### src/rtl/router_pkg.sv
`default_nettype none
// ============================================================================
// Module      : router_pkg
// Description : Shared helpers for router datapath blocks.
// Revision    : 1.0 - initial release
// ============================================================================
package router_pkg;

    // Ceiling log2 with a floor of 1, so that a counter sized from it is never
    // zero bits wide (e.g. an occupancy count for a pipeline of depth 0).
    function automatic int clog2_min1(input int n);
        int w;
        w = $clog2(n);
        return (w < 1) ? 1 : w;
    endfunction

endpackage : router_pkg
`default_nettype wire

### src/rtl/flop_delay_stage.sv
`default_nettype none
// ============================================================================
// Module      : flop_delay_stage
// Description : One valid/data register slice of the elastic delay line.
//               Accepts whenever the slice is empty or the downstream side
//               is taking the current beat, which collapses bubbles.
// Revision    : 1.0 - initial release
// ============================================================================
module flop_delay_stage #(
    parameter int WIDTH = 8
) (
    input  logic             clk,
    input  logic             rst_n,
    input  logic             flush,
    input  logic             up_valid,
    input  logic [WIDTH-1:0] up_data,
    output logic             up_ready,
    output logic             dn_valid,
    output logic [WIDTH-1:0] dn_data,
    input  logic             dn_ready
);

    logic             valid_d;
    logic             valid_q;
    logic [WIDTH-1:0] data_d;
    logic [WIDTH-1:0] data_q;

    // Ready toward the producer; flush forces it high so nobody upstream
    // stalls while the line is being cleared.
    assign up_ready = flush | ~valid_q | dn_ready;
    assign dn_valid = valid_q;
    assign dn_data  = data_q;

    // Next-state: flush empties the slice, otherwise load when ready. The
    // payload register only moves on a valid beat so bubbles do not toggle it.
    always_comb begin
        valid_d = valid_q;
        data_d  = data_q;
        if (flush) begin
            valid_d = 1'b0;
        end else if (up_ready) begin
            valid_d = up_valid;
            if (up_valid) begin
                data_d = up_data;
            end
        end
    end

    // Slice registers with asynchronous clear.
    always_ff @(posedge clk or negedge rst_n) begin
        if (!rst_n) begin
            valid_q <= 1'b0;
            data_q  <= '0;
        end else begin
            valid_q <= valid_d;
            data_q  <= data_d;
        end
    end

endmodule : flop_delay_stage
`default_nettype wire

### src/rtl/flop_delay_elastic.sv
`default_nettype none
// ============================================================================
// Module      : flop_delay_elastic
// Description : DEPTH-stage elastic register pipeline with valid/ready on
//               both sides, synchronous flush and an occupancy count.
//               DEPTH = 0 collapses to a plain wire.
// Revision    : 1.0 - initial release
// ============================================================================
module flop_delay_elastic
    import router_pkg::*;
#(
    parameter  int WIDTH = 8,
    parameter  int DEPTH = 2,
    localparam int CNT_W = clog2_min1(DEPTH + 1)
) (
    input  logic             clk,
    input  logic             rst_n,
    input  logic             flush,
    input  logic             i_valid,
    output logic             i_ready,
    input  logic [WIDTH-1:0] i_data,
    output logic             o_valid,
    input  logic             o_ready,
    output logic [WIDTH-1:0] o_data,
    output logic [CNT_W-1:0] count
);

    generate
        if (DEPTH == 0) begin : g_bypass
            // No storage: handshake and payload pass straight through.
            assign o_valid = i_valid;
            assign o_data  = i_data;
            assign i_ready = o_ready;
            assign count   = '0;
        end else begin : g_pipe
            // Index 0 is the input port, index k is the output of stage k.
            logic [DEPTH:0]   w_valid;
            logic [WIDTH-1:0] w_data [DEPTH+1];
            logic             w_in_fire;
            logic             w_out_fire;
            logic [CNT_W-1:0] count_d;
            logic [CNT_W-1:0] count_q;

            assign w_valid[0] = i_valid;
            assign w_data[0]  = i_data;

            for (genvar k = 1; k <= DEPTH; k++) begin : g_stage
                // Per-stage ready nets keep the ready chain as distinct
                // scalars rather than bits of one shared vector.
                logic w_up_ready;
                logic w_dn_ready;

                if (k == DEPTH) begin : g_last
                    assign w_dn_ready = o_ready;
                end else begin : g_mid
                    assign w_dn_ready = g_stage[k+1].w_up_ready;
                end

                flop_delay_stage #(
                    .WIDTH (WIDTH)
                ) u_stage (
                    .clk      (clk),
                    .rst_n    (rst_n),
                    .flush    (flush),
                    .up_valid (w_valid[k-1]),
                    .up_data  (w_data[k-1]),
                    .up_ready (w_up_ready),
                    .dn_valid (w_valid[k]),
                    .dn_data  (w_data[k]),
                    .dn_ready (w_dn_ready)
                );
            end

            assign i_ready    = g_stage[1].w_up_ready;
            assign o_valid    = w_valid[DEPTH];
            assign o_data     = w_data[DEPTH];
            assign w_in_fire  = i_valid & i_ready;
            assign w_out_fire = o_valid & o_ready;
            assign count      = count_q;

            // Occupancy tracks accepted minus delivered beats; a beat
            // delivered in the flush cycle is gone, so flush simply zeroes it.
            always_comb begin
                count_d = count_q;
                if (flush) begin
                    count_d = '0;
                end else begin
                    count_d = count_q + CNT_W'(w_in_fire) - CNT_W'(w_out_fire);
                end
            end

            // Occupancy register with asynchronous clear.
            always_ff @(posedge clk or negedge rst_n) begin
                if (!rst_n) begin
                    count_q <= '0;
                end else begin
                    count_q <= count_d;
                end
            end
        end
    endgenerate

endmodule : flop_delay_elastic
`default_nettype wire

### config.mk
export PLATFORM = ihp-sg13g2
export DESIGN_NAME = flop_delay_elastic
export DESIGN_NICKNAME = d
export VERILOG_FILES = /design/src/rtl/router_pkg.sv /design/src/rtl/flop_delay_stage.sv /design/src/rtl/flop_delay_elastic.sv
export SDC_FILE = /design/constraint.sdc
export NUM_CORES = 1
export LEC_CHECK = 0
export BUFFER_PORTS_ARGS = -buffer_cell sg13g2_buf_2
export CORE_AREA = 20 20 83 86
export CTS_BUF_LIST = sg13g2_buf_16
export CTS_CLUSTER_DIAMETER = 30
export DETAILED_ROUTE_END_ITERATION = 12
export DIE_AREA = 0 0 103 106
export SLEW_MARGIN = 25
export SYNTH_ARGS = -nofsm -noshare
export SYNTH_HDL_FRONTEND = slang
export SYNTH_SLANG_ARGS = --single-unit
### constraint.sdc
create_clock -name clk -period 2.35 [get_ports clk]
set_input_delay 0 -clock clk [delete_from_list [all_inputs] [get_ports clk]]
set_output_delay 0 -clock clk [all_outputs]
set_load 0.05 [all_outputs]
==> results of run 1 <==
==> critical path, cell delays in order, from the launching register on <==
cell	delay [ns]
dfrbpq_1	0.20
nor2b_2	0.15
nor2b_2	0.27
mux2_1	0.22
==> worst paths after layout <==
check,from,to,slack (ns),depth (start not counted)
min reg2reg,g_pipe.g_stage[2].u_stage.dn_data[1],g_pipe.g_stage[2].u_stage.dn_data[1],0.31,1
min,flush,g_pipe.g_stage[2].u_stage.dn_valid,0.04,2
max in group asynchronous,rst_n,g_pipe.g_stage[1].u_stage.dn_data[2],1.97,2
min in group asynchronous,rst_n,g_pipe.g_stage[2].u_stage.dn_valid,0.09,1
max reg2reg,g_pipe.g_stage[1].u_stage.dn_valid,g_pipe.g_stage[2].u_stage.dn_data[7],1.39,3
max,g_pipe.g_stage[1].u_stage.dn_valid,g_pipe.g_stage[2].u_stage.dn_data[7],1.39,3
==> per-layer routing <==
layer,GRT usage,part of all wire,up-vias
Metal2,0.0841,0.50,229
Metal4,0,0.0025,0
Metal3,0.0566,0.49,3
Metal5,0,0,-
Metal1,-,-,283
==> through the flow <==
step           setup WS (ns)  instance area [sq um]
6_report                1.39                   1950
5_1_grt                 1.32                   1950
4_1_cts                 1.38                   1950
3_5_place_dp            1.40                   1720
3_3_place_gp            1.46                   1720
2_1_floorplan           1.34                   1540
==> cells by family (layout without fill, tap and decap cells) <==
| kind of cell | after synthesis | after routing | synth area share |
|---|---|---|---|
| mux | 17 | 17 | 0.201 |
| compound gates | 5 | 5 | 0.0342 |
| buf+inv | 2 | 31 | 0.0307 |
| simple gates | 15 | 15 | 0.0874 |
| xor+xnor | 1 | 1 | 0.00945 |
| flops | 20 | 20 | 0.638 |
==> report_power, final <==
| part | internal [mW] | total (mW) | switching [mW] |
|---|---|---|---|
| Combinational | 0.0681 | 0.176 | 0.108 |
| Clock | 0.309 | 0.410 | 0.101 |
| Sequential | 0.544 | 0.566 | 0.0227 |
==> sequential cells by signal (all words and copies together), names as in the netlist <==
register and cells:
g_pipe.g_stage.u_stage.dn_data 16, count 2, g_pipe.g_stage.u_stage.dn_valid 2
==> cells in the mapped netlist, drive strengths merged <==
master,instances,share of area
a21o,1,0.0094
a21oi,1,0.0059
a22oi,1,0.0071
and2,1,0.0059
buf,2,0.031
dfrbpq,20,0.64
mux2,17,0.20
nand2,3,0.014
nand2b,1,0.0059
nor2,4,0.019
nor2b,5,0.037
nor3,1,0.0059
o21ai,2,0.012
xor2,1,0.0094
==> final cells by class <==
cell class	instances	area [sq um]	share of cell area
flip-flops and latches	20	980	0.503
multi-input cells	38	510	0.262
clock buffers	5	227	0.116
repair buffers	26	232	0.119
==> metrics.csv, run 1 <==
stage;metric;value;unit
route;drc_errors;0;
route;via_count;515;
floorplanning;die_h;106;um
floorplanning;start_util;0.407;
route;route.metal4.wl;6;um
sta;timing.setup.tns;0;ns
floorplanning;tap_cells;0;
sta;final.min_clock_period;0.955;ns
route;wl_per_cell;27.4;um
global_routing;grt_pass1_vias;580;
synth;yosysWarningCount;1;
global_routing;track_usage;0.0342;
clocking;cts.sinks;20;
critical_path;start_kind;flop;
critical_path;cp.required;2.36;ns
synth;synth_area;1540;sq um
placement;portBuffers;24;
critical_path;crit_arrival;0.96;ns
synth;syn-num-nets;73;
clocking;clk_latency;0.13;ns
sta;slew_headroom;0.905;
sta;tightest_slew;0.238;ns
sta;fin_skew;0.000922;ns
clocking;clk_pin_slew;0.02;ns
sta;setup_violations;0;
critical_path;cp_max_fo;8;
clocking;cts_resized;0;
placement;dp_hpwl;1890;um
sta;fin_crit_sh;0.406;
clocking;cts_hold_buffers;0;
placement;dp.cells;84;
finish;num_antenna_cells;0;
clocking;cts_buffer_depth;2;
placement;routabilityCongestion;0.503;
synth;synth.avg_cell_area;25.6;sq um
global_routing;antenna_found_initial;0;
status;status;complete, no violations;
sta;drv_fanout;0;
min_path;holdCritPathClass;in2reg;
floorplanning;fp.dieW;103;um
synth;netlist_instances;60;
floorplanning;core-area;3770;sq um
global_routing;grt_first_pass_wirelength;3780;um
clocking;htreeDepth;2;
critical_path;cp-end-kind;flop;
floorplanning;num_rows;16;
sta;hold_violations;0;
finish;area_growth;26.8;%
finish;final_common_cell;buf_2;
route;first_pass_iters;4;
sta;whs;0.0396;ns
finish;layout_common_cells;buf_2 (24), dfrbpq_1 (20), mux2_1 (17), buf_16 (5), nor2_1 (4);
route;dr_wl_metal3;1210;um
clocking;root_buffer;buf_16;
floorplanning;ioPinCount;25;
finish;fill_cells;215;
route;wirelength;2440;um
sta;slew_viol_final;0;
clocking;cts_buffers;5;
route;drt_iter0_drc;53;
route;vias_per_cell;5.79;
clocking;cts_setup_buffers;0;
clocking;cts_tree;done;
route;wl_metal2;1230;um
power;p_total;1.15;mW
critical_path;criticalPathCategory;reg2reg;
global_routing;grt_max_degree;9;
synth;netlist-cell-type-count;15;
synth;synth-seq-area-share;0.638;
power;ir_drop;0.00177;V
sta;grt_setup_unrepaired;no;
synth;synth-seq-cells;20;
floorplanning;die_area;10900;sq um
finish;layout-drive-gt1-share;0.371;
power;p_leak;128;nW
job;maxCapViolations;0;
finish;nets;104;
global_routing;overflow;0;
sta;fmax;1050;MHz
route;ant_nets;0;
finish;final_cells;89;
power;p_per_area;591;nW/um^2
finish;final_core_util;0.516;
No activity file was read; power rests on OpenSTA's default activity.
==> run 2: changes to the inputs <==
--- a/config.mk
+++ b/config.mk
@@ -5,12 +5,14 @@
 export SDC_FILE = /design/constraint.sdc
 export NUM_CORES = 1
 export LEC_CHECK = 0
+export ABC_AREA = 1
 export BUFFER_PORTS_ARGS = -buffer_cell sg13g2_buf_2
 export CORE_AREA = 20 20 83 86
 export CTS_BUF_LIST = sg13g2_buf_16
 export CTS_CLUSTER_DIAMETER = 30
 export DETAILED_ROUTE_END_ITERATION = 12
 export DIE_AREA = 0 0 103 106
+export PLACE_DENSITY = 0.66
 export SLEW_MARGIN = 25
 export SYNTH_ARGS = -nofsm -noshare
 export SYNTH_HDL_FRONTEND = slang
==> constraint.sdc (replaced) <==
create_clock -name clk -period 0.94 [get_ports clk]
set_input_delay 0 -clock clk [delete_from_list [all_inputs] [get_ports clk]]
set_output_delay 0 -clock clk [all_outputs]
set_load 0.05 [all_outputs]
==> metrics.csv, run 2 <==
stage;metric;value;unit;change
status;status;complete, no violations;;
critical_path;rr_worst_depth;5;;+2
critical_path;cp-end-kind;flop;;
finish;layout_common_cells;buf_2 (24), dfrbpq_1 (19), nand2_1 (18), inv_1 (15), o21ai_1 (8);;
critical_path;worstSetupEndpoint;g_pipe.g_stage[2].u_stage.dn_data[6];;
route;vias_per_cell;5.03;;-13%
power;p_leak;122;nW;-5.3%
synth;synth.avg_cell_area;19.2;sq um;-25%
finish;final_common_cell;buf_2;;
floorplanning;die_area;10900;sq um;unchanged
synth;netlist_instances;84;;+40%
synth;synth-seq-area-share;0.606;;-0.0315
critical_path;criticalPathCategory;reg2reg;;
synth;yosysWarningCount;1;;unchanged
synth;netlist-cell-type-count;15;;unchanged
route;drc_errors;0;;unchanged
min_path;hold_start;i_data[4];;
sta;setup_violations;0;;unchanged
route;via_count;603;;+17%
placement;dp_hpwl;2060;um;+8.7%
route;drt_iter0_drc;24;;-55%
critical_path;r2r_end;g_pipe.g_stage[2].u_stage.dn_data[6];;
placement;dp.cells;112;;+33%
global_routing;grt_max_degree;9;;unchanged
clocking;root_buffer;buf_16;;
sta;hold_violations;0;;unchanged
finish;layout-drive-gt1-share;0.325;;-0.0458
sta;slew_viol_final;0;;unchanged
placement;routabilityCongestion;0.516;;+2.6%
sta;grt_setup_unrepaired;no;;
route;ant_nets;0;;unchanged
finish;largest_register_ffs;16;;unchanged
sta;timing.setup.tns;0;ns;unchanged
route;dr.max_layer_used;Metal4;;
synth;synth.most_common_cell;dfrbpq_1;;
route;wl_metal2;1370;um;+11%
clocking;cts_buffer_depth;2;;unchanged
finish;num_antenna_cells;0;;unchanged
global_routing;grt_first_pass_wirelength;4200;um;+11%
sta;drv_fanout;0;;unchanged
critical_path;crit_arrival;0.88;ns;-0.08 ns
sta;tightest_slew;0.220;ns;-0.0183 ns
clocking;htreeDepth;2;;unchanged
power;ir_drop;0.0588;V;+3200%
critical_path;cp.required;0.95;ns;-1.41 ns
synth;synth-seq-cells;20;;unchanged
floorplanning;ioPinCount;25;;unchanged
critical_path;cp_max_fo;8;;unchanged
critical_path;rrSetupSlack;0.07;ns;-1.33 ns
critical_path;start_kind;flop;;
floorplanning;start_util;0.428;;+0.0212
clocking;cts_setup_buffers;0;;unchanged
route;wl_per_cell;21.9;um;-20%
clocking;cts_buffers;5;;unchanged
job;maxCapViolations;0;;unchanged
synth;synthTopCellsByArea;dfrbpq_1 (61%), nand2_1 (8.1%), mux2_1 (5.6%);;
critical_path;r2r-start;g_pipe.g_stage[2].u_stage.dn_valid;;
global_routing;overflow;0;;unchanged
placement;dp_slack;0.0672;ns;-1.33 ns
floorplanning;tap_cells;0;;unchanged
min_path;holdCritPathClass;in2reg;;
route;wirelength;2620;um;+7.5%
global_routing;antenna_found_initial;0;;unchanged
clocking;clk_pin_slew;0.02;ns;about the same
global_routing;track_usage;0.0364;;+0.00222
sta;fmax;1150;MHz;+9.7%
placement;portBuffers;24;;unchanged
finish;nets;132;;+27%
sta;slew_headroom;0.912;;+0.00729
floorplanning;core-area;3770;sq um;unchanged
floorplanning;die_h;106;um;unchanged
synth;synthFlopType;dfrbpq_1;;
clocking;cts.sinks;20;;unchanged
clocking;cts_tree;done;;
floorplanning;fp.dieW;103;um;unchanged
critical_path;critPathLaunch;g_pipe.g_stage[2].u_stage.dn_valid;;
route;dr_wl_metal3;1240;um;+2.7%
sta;fin_skew;0.00142;ns;+0.000493 ns
synth;syn-num-nets;97;;+33%
floorplanning;num_rows;16;;unchanged
clocking;clk_latency;0.13;ns;about the same
sta;fin_ws;0.0690;ns;-1.33 ns
synth;synth_area;1620;sq um;+5.2%
power;p_per_area;1360;nW/um^2;+130%
synth;synth_top_area_frac;0.606;;-0.0315
synth;yosysTopAreaCell;dfrbpq_1;;
finish;final_cells;120;;+35%
synth;ys_top_cells_by_count;dfrbpq_1 (20), nand2_1 (18), inv_1 (12);;
global_routing;grt_pass1_vias;672;;+16%
route;first_pass_iters;4;;unchanged
sta;final.min_clock_period;0.871;ns;-0.0841 ns
sta;fin_crit_sh;0.927;;+0.520
route;route.metal4.wl;19;um;+220%
sta;whs;0.0352;ns;-0.00446 ns
finish;area_growth;27.5;%;
-- run 2: cell types whose count changed in the layout (fill, tap and decap cells not counted), moves of 2 or more --
| cell | delta |
|---|---|
| o21ai_1 | +6 |
| nand2_1 | +15 |
| inv_1 | +15 |
| nand2_2 | +3 |
| mux2_1 | -12 |
| a21oi_2 | +2 |
| nand3_1 | +3 |
| buf_1 | +3 |
-- run 2: critical path, cell delays in order (launching register included) --
cell and delay [ns]:
dfrbpq_2 0.19, nor2b_2 0.12, nand2_1 0.08, nand2_2 0.11
buf_8 0.11, mux2_1 0.15
-- run 2: worst min-delay path by stage --
stage	end	cells past startpoint
after floorplan	count[0]	0
final	g_pipe.g_stage[1].u_stage.dn_data[4]	3
after detailed placement	g_pipe.g_stage[1].u_stage.dn_data[4]	3
after CTS	g_pipe.g_stage[1].u_stage.dn_data[4]	3
after global placement	g_pipe.g_stage[1].u_stage.dn_data[3]	3
after global routing	g_pipe.g_stage[1].u_stage.dn_data[3]	3
-- run 2: kinds of logic (layout without fill, tap and decap cells) --
kind of cell / after synthesis / count (layout) / synth area share
xor+xnor: 1 / 1 / 0.00898
mux: 5 / 5 / 0.0561
simple gates: 31 / 31 / 0.157
compound gates: 12 / 12 / 0.0741
flops: 20 / 20 / 0.606
buf+inv: 15 / 51 / 0.0976
-- run 2: area by class of cell --
cell class / instances / area, sq um
Timing Repair Buffer: 31 / 292
Multi-Input combinational cell: 49 / 479
Clock buffer: 5 / 227
Sequential cell: 20 / 982
Clock inverter: 3 / 16.3
Inverter: 12 / 65.3
Fill cell: 216 / 1710
-- run 2: layer usage --
layer | global-route usage | vias to the layer above
Metal4 | 0 | 0
Metal2 | 0.0920 | 251
Metal3 | 0.0586 | 4
Metal5 | 0 | -
Metal1 | - | 348
-- run 2: repair_timing --
action,in CTS,in global routing
endpoints found under the setup margin,0,1
hold buffers,0,0
resized for setup,0,1
endpoints found under the hold margin,0,0
-- run 2: power by group --
part	total (mW)	switching [mW]	internal (mW)
Sequential	1.37	0.0447	1.32
Combinational	0.379	0.249	0.130
Clock	1.06	0.272	0.783
-- run 2: per-stage QoR --
| step | utilization | power, mW | cell area (sq um) |
|---|---|---|---|
| 2_1_floorplan | - | 1.63 | 1620 |
| 3_3_place_gp | 0.480 | 1.75 | 1810 |
| 3_5_place_dp | 0.480 | 1.76 | 1810 |
| 4_1_cts | 0.545 | 2.83 | 2060 |
| 5_1_grt | 0.546 | 2.88 | 2060 |
| 6_report | 0.546 | 2.80 | 2060 |
==> run 3: changes to the inputs <==
--- a/config.mk
+++ b/config.mk
@@ -10,8 +10,10 @@
 export CORE_AREA = 20 20 83 86
 export CTS_BUF_LIST = sg13g2_buf_16
 export CTS_CLUSTER_DIAMETER = 30
+export CTS_CLUSTER_SIZE = 8
 export DETAILED_ROUTE_END_ITERATION = 12
 export DIE_AREA = 0 0 103 106
+export MAX_ROUTING_LAYER = Metal4
 export PLACE_DENSITY = 0.66
 export SLEW_MARGIN = 25
 export SYNTH_ARGS = -nofsm -noshare
==> metrics.csv, run 3 (synthesis gave the netlist of run 2 again) <==
stage;metric;value;unit;change
status;status;complete, no violations;;
clocking;root_buffer;buf_16;;
clocking;clk_latency;0.13;ns;about the same
clocking;cts_setup_buffers;0;;unchanged
sta;whs;0.0355;ns;+0.000333 ns
floorplanning;fp.dieW;103;um;unchanged
placement;postPlaceCellArea;1810;sq um;unchanged
clocking;cts.sinks;20;;unchanged
global_routing;overflow;0;;unchanged
min_path;holdCritPathClass;in2reg;;
finish;final_cell_area;2060;sq um;unchanged
sta;slew_headroom;0.912;;about the same
placement;portBuffers;24;;unchanged
sta;timing.setup.tns;0;ns;unchanged
sta;grt_setup_unrepaired;no;;
placement;routabilityCongestion;0.641;;+24%
clocking;cts_tree;done;;
route;drt_iter0_drc;24;;unchanged
route;dr_wl_metal3;1240;um;-0.16%
critical_path;criticalPathCategory;reg2reg;;
finish;largest_register_ffs;16;;unchanged
floorplanning;die_h;106;um;unchanged
sta;setup_violations;0;;unchanged
critical_path;slowest_stage;dfrbpq_2;;
power;clockPowerShare;0.377;;about the same
critical_path;r2r_end;g_pipe.g_stage[2].u_stage.dn_data[5];;
sta;final.min_clock_period;0.875;ns;+0.00378 ns
finish;area_growth;27.5;%;unchanged
finish;layout_common_cells;buf_2 (24), dfrbpq_1 (19), nand2_1 (18), inv_1 (15), o21ai_1 (8);;
placement;dp_hpwl;2060;um;unchanged
finish;final_common_cell;buf_2;;
finish;num_antenna_cells;0;;unchanged
power;p_comb_frac;0.136;;about the same
sta;slew_viol_final;0;;unchanged
floorplanning;tap_cells;0;;unchanged
route;route.metal4.wl;17;um;-11%
critical_path;worstPathCellList;nor2b_2 -> nand2_1 -> nand2_2 -> buf_8 -> mux2_1;;
critical_path;cp-end-kind;flop;;
floorplanning;core-area;3770;sq um;unchanged
power;ir_drop;0.0588;V;about the same
clocking;clk_pin_slew;0.02;ns;about the same
finish;layout-drive-gt1-share;0.325;;unchanged
floorplanning;start_util;0.428;;unchanged
sta;drv_fanout;0;;unchanged
finish;nets;132;;unchanged
critical_path;cp.required;0.95;ns;about the same
sta;fmax;1140;MHz;-0.43%
global_routing;antenna_found_initial;0;;unchanged
sta;fin_skew;0.00160;ns;+0.000184 ns
clocking;cts_buffers;5;;unchanged
floorplanning;die_area;10900;sq um;unchanged
power;power_switching;0.569;mW;+0.52%
sta;fin_crit_sh;0.931;;+0.00402
route;first_pass_iters;4;;unchanged
critical_path;rrSetupSlack;0.07;ns;about the same
critical_path;r2r-start;g_pipe.g_stage[2].u_stage.dn_valid;;
power;p_sw_frac;0.203;;+0.000841
power;p_int;2.23;mW;about the same
power;p_leak;122;nW;unchanged
route;ant_nets;0;;unchanged
finish;final_core_util;0.546;;unchanged
route;vias_per_cell;5.08;;+1.0%
power;p_total;2.80;mW;+0.11%
global_routing;grt_first_pass_wirelength;4200;um;+0.17%
route;via_count;609;;+1.0%
sta;tightest_slew;0.219;ns;-0.000154 ns
critical_path;critPathLaunch;g_pipe.g_stage[2].u_stage.dn_valid;;
critical_path;rr_worst_depth;5;;unchanged
route;wirelength;2650;um;+0.84%
critical_path;cp_max_fo;8;;unchanged
clocking;htreeDepth;2;;unchanged
global_routing;track_usage;0.0513;;+0.0149
critical_path;worstSetupEndpoint;g_pipe.g_stage[2].u_stage.dn_data[5];;
job;maxCapViolations;0;;unchanged
global_routing;grt_max_degree;9;;unchanged
power;pwr-share-seq;0.488;;about the same
critical_path;max_stage_delay;0.19;ns;about the same
route;wl_per_cell;22.1;um;+0.84%
critical_path;crit_arrival;0.89;ns;about the same
sta;hold_violations;0;;unchanged
critical_path;start_kind;flop;;
route;drc_errors;0;;unchanged
floorplanning;num_rows;16;;unchanged
clocking;cts_buffer_depth;2;;unchanged
floorplanning;ioPinCount;25;;unchanged
power;p_per_area;1360;nW/um^2;+0.11%
global_routing;grt_pass1_vias;684;;+1.8%
route;wl_metal2;1390;um;+1.8%
run 3: how the worst min path moves through the flow:
stage | from | cells past startpoint | endpoint
3_3_place_gp | i_data[3] | 3 | g_pipe.g_stage[1].u_stage.dn_data[3]
6_report | i_data[4] | 3 | g_pipe.g_stage[1].u_stage.dn_data[4]
2_1_floorplan | rst_n | 0 | count[0]
3_5_place_dp | i_data[4] | 3 | g_pipe.g_stage[1].u_stage.dn_data[4]
4_1_cts | i_data[4] | 3 | g_pipe.g_stage[1].u_stage.dn_data[4]
5_1_grt | i_data[3] | 3 | g_pipe.g_stage[1].u_stage.dn_data[3]
run 3: area by class of cell:
class / instances / area [sq um]
Fill cell: 216 / 1710
Sequential cell: 20 / 982
Multi-Input combinational cell: 49 / 479
Timing Repair Buffer: 31 / 292
Clock buffer: 5 / 227
Inverter: 12 / 65.3
Clock inverter: 3 / 16.3
run 3: power by group through the flow:
| stage | sequential [mW] | combinational [mW] | clock [mW] |
|---|---|---|---|
| 2_1_floorplan | 1.52 | 0.117 | 0 |
| 5_1_grt | 1.38 | 0.408 | 1.10 |
| 3_5_place_dp | 1.37 | 0.384 | 0 |
| 3_3_place_gp | 1.37 | 0.379 | 0 |
| 6_report | 1.37 | 0.380 | 1.06 |
| 4_1_cts | 1.37 | 0.385 | 1.07 |
run 3: timing repair:
item | in CTS | in global routing
resized for setup | 0 | 1
hold buffers | 0 | 0
endpoints found under the setup margin | 0 | 1
run 3: metrics by stage:
stage / cells / worst slack [ns]
6_report: 120 / 0.0652
4_1_cts: 120 / 0.0611
2_1_floorplan: 84 / -0.0983
3_5_place_dp: 112 / 0.0672
5_1_grt: 120 / 0.0100
3_3_place_gp: 112 / 0.0869
run 3: worst max-delay path, delay by kind of cell, from the launching register on:
family / cells / cell delay, ns
buffers and inverters: 1 / 0.11
muxes: 1 / 0.15
DFF: 1 / 0.19
and+or+nand+nor: 3 / 0.31
run 3: per-layer routing:
| layer | GRT usage | vias to the layer above | share of wire |
|---|---|---|---|
| Metal5 | - | - | 0 |
| Metal4 | 0 | 0 | 0.0064 |
| Metal3 | 0.0583 | 2 | 0.47 |
| Metal2 | 0.0929 | 259 | 0.53 |
| Metal1 | - | 348 | - |
